===== src/rtl/cpu8_pkg.sv =====
// Shared widths, types and fetch-state encoding for the cpu8 front end.
package cpu8_pkg;

    localparam int PC_W   = 15;
    localparam int DATA_W = 8;
    localparam int PAGE_W = 8;
    localparam int OFS_W  = 7;

    typedef logic [PC_W-1:0]   pc_t;
    typedef logic [DATA_W-1:0] byte_t;

    typedef enum logic [1:0] {
        ST_RUN   = 2'd0,
        ST_WAIT  = 2'd1,
        ST_FLUSH = 2'd2
    } fetch_state_t;

    typedef struct packed {
        byte_t data;
        pc_t   pc;
    } fifo_entry_t;

    // Sequential fetch address; wraps 0x7FFF -> 0x0000 by width.
    function automatic pc_t pc_next(input pc_t pc);
        return pc + 15'd1;
    endfunction

endpackage


===== src/rtl/fetch_fifo.sv =====
// Shift-register instruction buffer; slot 0 is always the head so outputs come straight from flops.
module fetch_fifo
    import cpu8_pkg::*;
#(
    parameter int DEPTH = 1
)
(
    input  logic        clk,
    input  logic        rst_n,
    input  logic        clear,
    input  logic        push,
    input  fifo_entry_t push_entry,
    input  logic        pop,
    output fifo_entry_t head,
    output logic        full,
    output logic        empty
);

    localparam int CNT_W = $clog2(DEPTH + 1);
    localparam int LAST  = DEPTH - 1;

    fifo_entry_t      ent_r [DEPTH];
    logic [CNT_W-1:0] count_r;
    logic [CNT_W-1:0] wr_idx_s;
    logic             push_ok_s;
    logic             pop_ok_s;

    assign full  = (count_r == CNT_W'(DEPTH));
    assign empty = (count_r == CNT_W'(0));
    assign head  = ent_r[0];

    // A push on a full buffer is accepted only when the head leaves in the same cycle.
    always_comb begin
        pop_ok_s  = pop && !empty;
        push_ok_s = push && (!full || pop_ok_s);
        if (pop_ok_s) begin
            wr_idx_s = count_r - CNT_W'(1);
        end else begin
            wr_idx_s = count_r;
        end
    end

    // Entry storage and occupancy; clear wins over push and pop.
    always_ff @(posedge clk or negedge rst_n) begin
        if (!rst_n) begin
            count_r <= CNT_W'(0);
            for (int i = 0; i < DEPTH; i++) begin
                ent_r[i] <= '0;
            end
        end else if (clear) begin
            count_r <= CNT_W'(0);
        end else begin
            for (int i = 0; i < DEPTH; i++) begin
                if (push_ok_s && (wr_idx_s == CNT_W'(i))) begin
                    ent_r[i] <= push_entry;
                end else if (pop_ok_s && (i < LAST)) begin
                    ent_r[i] <= ent_r[(i < LAST) ? i + 1 : i];
                end
            end
            count_r <= count_r + CNT_W'(push_ok_s) - CNT_W'(pop_ok_s);
        end
    end

endmodule


===== src/rtl/fetch_unit.sv =====
// Instruction fetch unit: one outstanding byte read feeding a small decode buffer.
// Defining FETCH_PREFETCH_EN deepens the buffer to two bytes so fetch overlaps a stalled decoder.
module fetch_unit
    import cpu8_pkg::*;
(
    input  logic              CLK,
    input  logic              RST_N,
    input  logic              redirect,
    input  logic [PC_W-1:0]   redirect_pc,
    output logic              mem_req,
    output logic [PC_W-1:0]   mem_addr,
    input  logic              mem_ack,
    input  logic [DATA_W-1:0] mem_data,
    output logic              ins_valid,
    output logic [DATA_W-1:0] ins_data,
    output logic [PC_W-1:0]   ins_pc,
    input  logic              ins_ready
);

`ifdef FETCH_PREFETCH_EN
    localparam int BUF_DEPTH = 2;
`else
    localparam int BUF_DEPTH = 1;
`endif

    fetch_state_t state_r;
    fetch_state_t state_nxt_s;
    pc_t          fetch_pc_r;
    pc_t          fetch_pc_nxt_s;
    logic         mem_req_r;
    logic         mem_req_nxt_s;
    pc_t          mem_addr_r;
    pc_t          mem_addr_nxt_s;

    logic         ack_s;
    logic         pop_s;
    logic         push_s;
    logic         room_s;
    logic         fifo_full_s;
    logic         fifo_empty_s;
    fifo_entry_t  head_s;
    fifo_entry_t  push_entry_s;

    assign mem_req   = mem_req_r;
    assign mem_addr  = mem_addr_r;
    assign ins_valid = !fifo_empty_s;
    assign ins_data  = head_s.data;
    assign ins_pc    = head_s.pc;

    // Handshake qualifiers; an ack with no request outstanding is ignored.
    always_comb begin
        ack_s             = mem_ack && mem_req_r;
        pop_s             = ins_valid && ins_ready;
        push_s            = ack_s && (state_r == ST_WAIT) && !redirect;
        room_s            = !fifo_full_s || pop_s;
        push_entry_s.data = mem_data;
        push_entry_s.pc   = mem_addr_r;
    end

    fetch_fifo #(
        .DEPTH (BUF_DEPTH)
    ) u_fifo (
        .clk        (CLK),
        .rst_n      (RST_N),
        .clear      (redirect),
        .push       (push_s),
        .push_entry (push_entry_s),
        .pop        (pop_s),
        .head       (head_s),
        .full       (fifo_full_s),
        .empty      (fifo_empty_s)
    );

    // Next-state and request decode.
    always_comb begin
        state_nxt_s    = state_r;
        fetch_pc_nxt_s = fetch_pc_r;
        mem_req_nxt_s  = mem_req_r;
        mem_addr_nxt_s = mem_addr_r;
        case (state_r)
            ST_RUN: begin
                // A redirect only reloads the PC; the request goes out next cycle.
                if (redirect) begin
                    fetch_pc_nxt_s = redirect_pc;
                end else if (room_s) begin
                    mem_req_nxt_s  = 1'b1;
                    mem_addr_nxt_s = fetch_pc_r;
                    state_nxt_s    = ST_WAIT;
                end else begin
                    state_nxt_s = ST_RUN;
                end
            end
            ST_WAIT: begin
                if (ack_s) begin
                    mem_req_nxt_s = 1'b0;
                    state_nxt_s   = ST_RUN;
                    if (redirect) begin
                        fetch_pc_nxt_s = redirect_pc;
                    end else begin
                        fetch_pc_nxt_s = pc_next(fetch_pc_r);
                    end
                end else if (redirect) begin
                    fetch_pc_nxt_s = redirect_pc;
                    state_nxt_s    = ST_FLUSH;
                end else begin
                    state_nxt_s = ST_WAIT;
                end
            end
            ST_FLUSH: begin
                if (redirect) begin
                    fetch_pc_nxt_s = redirect_pc;
                end else begin
                    fetch_pc_nxt_s = fetch_pc_r;
                end
                if (ack_s) begin
                    mem_req_nxt_s = 1'b0;
                    state_nxt_s   = ST_RUN;
                end else begin
                    state_nxt_s = ST_FLUSH;
                end
            end
            default: begin
                state_nxt_s   = ST_RUN;
                mem_req_nxt_s = 1'b0;
            end
        endcase
    end

    // State, PC and request registers.
    always_ff @(posedge CLK or negedge RST_N) begin
        if (!RST_N) begin
            state_r    <= ST_RUN;
            fetch_pc_r <= 15'h0000;
            mem_req_r  <= 1'b0;
            mem_addr_r <= 15'h0000;
        end else begin
            state_r    <= state_nxt_s;
            fetch_pc_r <= fetch_pc_nxt_s;
            mem_req_r  <= mem_req_nxt_s;
            mem_addr_r <= mem_addr_nxt_s;
        end
    end

endmodule


===== config.mk =====
export PLATFORM = asap7
export DESIGN_NAME = fetch_unit
export DESIGN_NICKNAME = d
export VERILOG_FILES = /design/src/rtl/cpu8_pkg.sv /design/src/rtl/fetch_fifo.sv /design/src/rtl/fetch_unit.sv
export SDC_FILE = /design/constraint.sdc
export NUM_CORES = 1
export LEC_CHECK = 0
export ABC_CLOCK_PERIOD_IN_PS = 180
export BUFFER_PORTS_ARGS = -buffer_cell BUFx2_ASAP7_75t_R
export CORE_ASPECT_RATIO = 1.2
export CORE_MARGIN = 1
export CORE_UTILIZATION = 51
export CORNER = BC
export DETAILED_ROUTE_END_ITERATION = 10
export PLACE_DENSITY = 0.78
export RECOVER_POWER = 50
export SETUP_SLACK_MARGIN = 50.0
export SYNTH_ARGS = -nofsm -noshare
export SYNTH_HDL_FRONTEND = slang
export SYNTH_SLANG_ARGS = --single-unit

===== constraint.sdc =====
# times in ps, capacitances in fF
create_clock -name CLK -period 180 [get_ports CLK]
set_clock_uncertainty 5 [all_clocks]
set_input_delay 36 -clock CLK [delete_from_list [all_inputs] [get_ports CLK]]
set_output_delay 36 -clock CLK [all_outputs]
set_load 0.5 [all_outputs]

==> results of run 1 <==
cell usage after synthesis, types with 3 or more instances:
library cell	count	area (µm²)
AND2x2_ASAP7_75t_R	5	0.437
AND3x1_ASAP7_75t_R	31	2.71
AND4x1_ASAP7_75t_R	3	0.306
AND5x1_ASAP7_75t_R	4	0.467
AO21x1_ASAP7_75t_R	16	1.40
AO22x1_ASAP7_75t_R	3	0.394
AO32x1_ASAP7_75t_R	3	0.350
AOI21x1_ASAP7_75t_R	18	2.10
BUFx2_ASAP7_75t_R	16	1.17
BUFx3_ASAP7_75t_R	8	0.700
BUFx6f_ASAP7_75t_R	3	0.437
DFFASRHQNx1_ASAP7_75t_R	57	21.6
INVx1_ASAP7_75t_R	51	2.23
NAND2x1_ASAP7_75t_R	26	2.27
NOR2x1_ASAP7_75t_R	10	0.875
OA211x2_ASAP7_75t_R	6	0.700
OA21x2_ASAP7_75t_R	19	1.94
OR2x2_ASAP7_75t_R	5	0.437
OR3x1_ASAP7_75t_R	9	0.787
OR4x1_ASAP7_75t_R	7	0.714
OR5x1_ASAP7_75t_R	6	0.700
power groups by stage:
stage | Sequential [mW] | Combinational, mW | Clock, mW
global placement | 0.911 | 1.03 | 0
finish | 0.883 | 1.50 | 0.383
global route | 0.894 | 1.57 | 0.403
detailed placement | 0.916 | 1.05 | 0
floorplan | 0.912 | 0.720 | 0
CTS | 0.881 | 1.40 | 0.380
worst max-delay path, delay by kind of cell, from the launching register on:
| kind | cells | cell delay [ps] |
|---|---|---|
| DFF | 1 | 44 |
| and+or+nand+nor | 1 | 37 |
| AOI/OAI and AO/OA | 2 | 35 |
| buffers and inverters | 3 | 44 |
timing repair:
action                                  4_1_cts  5_1_grt
pin swaps                                    13        4
endpoints found under the hold margin        18        2
cloned                                        3        0
setup buffers                                41       15
hold buffers                                  2        1
endpoints found under the setup margin       97       97
resized for setup                            57        3
area by class of cell:
| type | instances | area (µm²) |
|---|---|---|
| repair buffers | 175 | 15.7 |
| clock inverters | 3 | 0.233 |
| tie cells | 57 | 2.49 |
| inverters | 53 | 2.39 |
| flip-flops and latches | 57 | 21.6 |
| well taps | 76 | 2.22 |
| clock buffers | 13 | 1.43 |
| fillers | 406 | 22.5 |
| multi-input cells | 188 | 19.6 |
registers in the layout, summed over array words and instances (netlist names):
signal and count:
fetch_pc_r 15, mem_addr 15, mem_req 1, u_fifo.head 23
u_fifo.full 1, state_r 2
routing by layer:
layer | vias to the layer above | share of wire (%)
M1 | 1475 | -
M2 | 2067 | 31
M3 | 296 | 54
M4 | 42 | 11
M5 | 0 | 3.6
M6 | 0 | 0
M7 | - | 0
logic make-up (layout without fill, tap and decap cells):
logic type,after synthesis,count (layout),synth area share (%)
other cells,1,57,0.0962
flops,57,57,47.5
fa+ha+maj,1,1,0.288
compound gates,77,77,19.4
simple gates,110,110,22.5
buf+inv,80,244,10.2
per-stage QoR:
stage	setup TNS, ps	instances	power [mW]
2_1_floorplan	-6.32	382	1.63
3_3_place_gp	-0.823	544	1.94
3_5_place_dp	-2.62	544	1.96
4_1_cts	0	606	2.67
5_1_grt	-24.2	622	2.86
6_report	0	622	2.77
worst min-delay path by stage:
stage                                  end  slack, ps  cells after the start
6_report       u_fifo.head[18]$_DFFE_PN0P_          5                      3
3_5_place_dp    u_fifo.head[3]$_DFFE_PN0P_         35                      1
2_1_floorplan    fetch_pc_r[0]$_DFFE_PN0P_         14                      0
3_3_place_gp    u_fifo.head[7]$_DFFE_PN0P_         34                      1
5_1_grt        u_fifo.head[22]$_DFFE_PN0P_          1                      3
4_1_cts            mem_addr[8]$_DFFE_PN0P_          3                      2
==> results list, run 1 <==
- Run status: complete, no violations
* Number of vias per cell after detailed routing: 6.24
- GR Util All Layers: 10.4%
- Switching part of the total power: between 30% and 40%
- The number of max-slew violations in the final report came to 0.
- Dividing total power by cell area gives a power density of 42200 nW/µm².
* HPWL after detailed placement: 754 µm
* Leftover overflow at the end of global routing: 0
* Core Footprint: 88.1 µm²
* Inserted Diodes: 0
* Number of unique standard cell types used by synthesis: 35
- Most common cell after layout, fill and taps aside: BUFx3_ASAP7_75t_R
- Among all stages on the critical path, the largest delay is contributed by DFFASRHQNx1_ASAP7_75t_R.
- Across all hold checks on the routed design, the worst slack comes to 4.78 ps.
- Most used cells in the layout excluding fill and tap cells: BUFx3_ASAP7_75t_R, DFFASRHQNx1_ASAP7_75t_R, TIEHIx1_ASAP7_75t_R
* Vertical extent of the die: 12.3 µm
- The floorplan has 38 rows.
* DR WL/cell: 1.74 µm
- Startpoint of the worst setup timing path: state_r[0]$_DFFE_PN0P_
* M2 Use GR: 21.1%
- Layer with the highest usage: M3
* Setup repair after global routing missed its margin: yes
- Area of the mapped netlist: 45.5 µm²
- The worst register-to-register path begins at state_r[0]$_DFFE_PN0P_.
* Area growth syn-to-layout: 44.2%
- Clock tree synthesis found a total of 57 sinks.
- Synthesis inferred 57 register bits.
* Initial core utilization: between 50% and 60%
* Share of post-route cells with drive strength above 1: between 40% and 50%
- Worst Reg2Reg Path Length in Cells: 6
* Number of top-level pins: 68
* Max IR drop VDD: 14.2 mV
- Horizontal extent of the die: between 10 and 15 µm
* Min Clock Period, post-route: 180 ps
- The congestion estimate from routability-driven global placement came to 0.559.
- The first global-routing pass estimated 1720 µm of wire.
- In this run the remaining antenna-violating nets after routing total 0.
- The number of global-route vias before repair came to 3632.
- The routed design uses 589 µm of M3 wire.
* Startpoint type of the worst setup path: flop
- Power share of the combinational group: between 50% and 60%
- Max-cap violations in this run came to 0.
- Cell breakdown of the critical path: BUFx6f, INVx4, AND5x2, BUFx6f, AO32x1, AO32x1
* Cell count after synthesis: 326
- In this run the number of H-tree levels came out at 3.
- Across all layers, the routed design uses 3880 vias.
- End point of the critical path: fetch_pc_r[11]$_DFFE_PN0P_
* CTS Root Buffer Type: BUFx2_ASAP7_75t_R
- The endpoint identified for the worst register-to-register timing path is fetch_pc_r[11]$_DFFE_PN0P_.
* Critical setup path kind: reg -> reg
- The largest single stage delay on the critical path is 44 ps.
- Maximum clock rate: 5570 MHz
- Worst-case register-to-register setup slack: 0.5 ps
* Final core utilization: 74.4%
- Entering global routing, the biggest net connects 25 pins.
- Hold crit path type: in -> reg
- Count of yosys warnings during synthesis: 1
* Slew margin rel.: 75.7%
- The internal power of the cells totals around 1.9 mW.
- Die Footprint: 131 µm²
- Number of remaining DRC errors: 0
- In the post-route analysis, the smallest setup slack over all paths is between 0.4 and 0.5 ps.
- Wires add up to 1080 µm.
- The most used flip-flop cell after synthesis is DFFASRHQNx1_ASAP7_75t_R.
- Data on the critical path is required at its endpoint by between 200 and 250 ps.
* Clock latency reported for the late side of the worst-skew pair: 46 ps
- Fin area: 65.6 µm²
- Placed Instance Area: around 58 µm²
- Detailed router's first-iteration violation count: 140
* Critical path data arrival time: 207 ps
* Highest fanout seen on the critical path: 9
- Global routing used under 10% of the available M4 tracks.
* Slew @ Worst Pin: 77.7 ps
- Timing analysis after detailed placement gives a worst setup slack of -2.62 ps.
- M4 Wirelength: 122 µm
- For this design the total switching power over the nets is 0.913 mW.
* Final period utilization: 99.7%
* Sequential fraction of the synthesis area: roughly 48%
- Nets@finish: 569
* Clock buffers created by TritonCTS: 9
- TritonCTS clock tree: built
- In the synthesized netlist the async set-or-reset flop fraction comes to 100%.
- A synthesized cell averages between 0.1 and 0.15 µm².
- The startpoint identified for the worst hold timing path is mem_data[3].
- Port Buffers: 67
* Number of endpoints failing setup at the final stage: 0
- Number of search-and-repair iterations in the first detailed-routing pass: 3
- Leakage: between 30 and 40 nW
- Registers are responsible for a little under a third of the overall power.
- Counting along the longest clock path gives a buffer depth of 2.
- After detailed routing, the wire length on M2 is 330 µm.
- Critical Path Sink Type: flop
- In the global route stage, M3 resource usage came out at 22.9%.
- After clock tree synthesis, the clock-pin slew on the worst setup and hold paths is 22 ps.
- Count of final hold-check violations: 0
- Clock Power Share: 13.8%
(Power assumes the default switching activity.)
==> inputs of run 2 (changes only) <==
CORE_UTILIZATION = 38   (was 51)
PLACE_DENSITY = default   (was 0.78)
==> results list, run 2 (synthesis results as in run 1) <==
* Slew margin rel.: 76.4% (+0.66 points)
- Post-route non-filler standard cell count: 634 (+1.9%)
- Highest fanout seen on the critical path: 12 (+3)
- Sum of routed wire length over all layers: 1070 µm (-0.83%)
- The number of detailed-routing iterations run before antenna repair was 4 (+1).
- Clock latency reported for the late side of the worst-skew pair: 46 ps (about the same)
* Final Max Tran Viols: 0 (unchanged)
- The wire length of the first global-routing pass is 1720 µm (-0.12%).
- Critical path data arrival time: 208 ps (about the same)
* DR WL/cell: 1.69 µm (-2.7%)
* TritonCTS clock tree: built
- The number of nets with antenna violations after detailed routing came to 0 (unchanged).
- Die Footprint: 168 µm² (+28%)
- The total CTS buffers came to 9 (unchanged).
- The highest attainable clock frequency came to 5550 MHz (-0.35%).
- # rows: 44 (+16%)
- Via count: 3822 (-1.5%)
- The number of cells in the design after placement came to 560 (+2.9%).
- The leakage power came to 37.7 nW (+2.2%).
- The clock-pin slew on the worst setup and hold paths is 16 ps (-6 ps).
- Nets@finish: 569 (unchanged)
- The flip-flop count of the largest register, all copies and words added was 23 (unchanged).
- Final period utilization: 100% (+0.35 points)
- Compared with the post-synthesis result, the final layout area differs by 45.6%.
* Core Footprint: 118 µm² (+34%)
- Critical Path Sink Type: flop
- The routability congestion estimate came to 0.528 (-5.6%).
- Total Power Consumption: 2.76 mW (-0.54%)
- Port Buffers: 67 (unchanged)
- Leaving out fill and tap cells, the most frequent cell in the layout is BUFx3_ASAP7_75t_R.
* Final core utilization: 56.1% (-18 points)
- The worst vdd rail ir drop is 12.7 mV (-11%).
* Number of top-level pins: 68 (unchanged)
* Vias in the first global route: 3524 (-3.0%)
* Leftover overflow at the end of global routing: 0 (unchanged)
- The total power per unit cell area is 41600 nW/µm² (-1.5%).
- In the layout the commonest cells are BUFx3_ASAP7_75t_R, DFFASRHQNx1_ASAP7_75t_R, TIEHIx1_ASAP7_75t_R.
* HPWL after detailed placement: 783 µm (+3.8%)
- Count of final hold-check violations: 0 (unchanged)
- The maximum number of pins on one net before global-route repair was 24 (-4.0%).
- CTS Root Buffer Type: BUFx4_ASAP7_75t_R
- Inserted Diodes: 0 (unchanged)
- Clock Path Buffers: 2 (unchanged)
- Setup repair after global routing missed its margin: yes
* Violated checks: negative setup slack
- Share of post-route cells with drive strength above 1: 44.5% (+0.18 points)
- The initial cell density of the core was 38.5% (-13 points).
- The clock sink count came to 57 (unchanged).
* Run status: finished, violations left
* Min Clock Period, post-route: 180 ps (+0.630 ps)
- Sum of routed wire segments on M2: 404 µm (+22%)
- The height of the die is 14.0 µm (+13%).
* Number of maximum-capacitance constraint violations: 0 (unchanged)
- CTS H-tree depth: 3 (unchanged)
- The min-delay analysis places its worst path in the category in -> async.
- The die outline width was 12.0 µm (+13%).
- Number of endpoints failing setup at the final stage: 1 (+1)
- GR Util All Layers: 8.00% (-2.4 points)
* Worst-case register-to-register setup slack: -0.1 ps (about the same)
- Endpoint required time on the critical path: 207 ps (about the same)
- The transition time at the pin with the least slew margin was 75.6 ps (-2.13 ps).
- The setup slack of the critical path after layout came to -0.137 ps (-0.630 ps).
* Wire length on M3: 543 µm (-7.8%)
* M4 Wirelength: 84 µm (-31%)
- Number of remaining DRC errors: 0 (unchanged)
- Detailed router's first-iteration violation count: 60 (-57%)
- Number of vias per cell after detailed routing: 6.03 (-3.4%)
- The worst setup path is launched from a flop.
- Critical setup path kind: reg -> reg
run 2: cell types whose count changed in the layout (fill, tap and decap cells not counted), sizes merged:
cell,previous run,this run
INV,56,59
BUF,188,185
run 2: final timing paths:
check | from | cells after the start | endpoint
worst max-delay path | state_r[1]$_DFFE_PN0P_ | 5 | u_fifo.head[19]$_DFFE_PN0P_
worst max register to register | state_r[1]$_DFFE_PN0P_ | 5 | u_fifo.head[19]$_DFFE_PN0P_
min in group CLK | mem_data[5] | 3 | u_fifo.head[20]$_DFFE_PN0P_
worst min-delay path | RST_N | 2 | u_fifo.head[3]$_DFFE_PN0P_
max in group asynchronous | RST_N | 3 | state_r[0]$_DFFE_PN0P_
worst min register to register | u_fifo.head[14]$_DFFE_PN0P_ | 2 | u_fifo.head[14]$_DFFE_PN0P_
run 2: layout make-up:
| class | count | area, µm² |
|---|---|---|
| clock buffer | 10 | 1.15 |
| clock inverter | 6 | 0.481 |
| sequential | 57 | 21.6 |
| fill | 675 | 51.8 |
| multi-input combinational | 188 | 19.6 |
| tie | 57 | 2.49 |
| timing repair buffer | 175 | 16.0 |
| tap | 88 | 2.57 |
| inverter | 53 | 2.39 |
run 2: report_power, final:
part           switching, mW  leakage, nW  total, mW  internal [mW]
combinational          0.595         29.6       1.49          0.900
sequential             0.115         6.82      0.885          0.770
clock                  0.200         1.26      0.376          0.175
total                  0.911         37.7       2.76           1.84
run 2: per-layer routing:
layer	up-vias	global-route usage, %	share of wire [%]
M1	1475	-	-
M2	2097	17.9	38
M3	204	16.1	51
M4	46	1.97	7.8
M5	0	2.96	3.6
M6	0	0	0
M7	-	0	0
run 2: through the flow:
stage / worst slack, ps / setup TNS, ps / hold WS, ps / area, µm²
2_1_floorplan: -6.26 / -6.32 / 14.1 / 49.1
3_3_place_gp: 0.0595 / 0 / 34.2 / 58.6
3_5_place_dp: -1.34 / -5.02 / 34.6 / 58.6
4_1_cts: 1.92 / 0 / 3.33 / 65.2
5_1_grt: -3.79 / -37.1 / 2.56 / 66.2
6_report: -0.137 / -0.137 / 3.94 / 66.2
run 2: critical path, stage by stage, from the launching register on:
cell                     delay, ps
DFFASRHQNx1_ASAP7_75t_R         54
BUFx3_ASAP7_75t_R               22
AND5x2_ASAP7_75t_R              32
BUFx6f_ASAP7_75t_R              20
AND3x1_ASAP7_75t_R              19
AO21x1_ASAP7_75t_R              12
run 2: repair_timing:
| item | in CTS | in global routing |
|---|---|---|
| pin swaps | 17 | 6 |
| resized for setup | 52 | 6 |
| endpoints found under the setup margin | 97 | 97 |
| setup buffers | 41 | 11 |
| gates cloned | 4 | 0 |
| hold buffers | 2 | 0 |
| endpoints found under the hold margin | 21 | 0 |
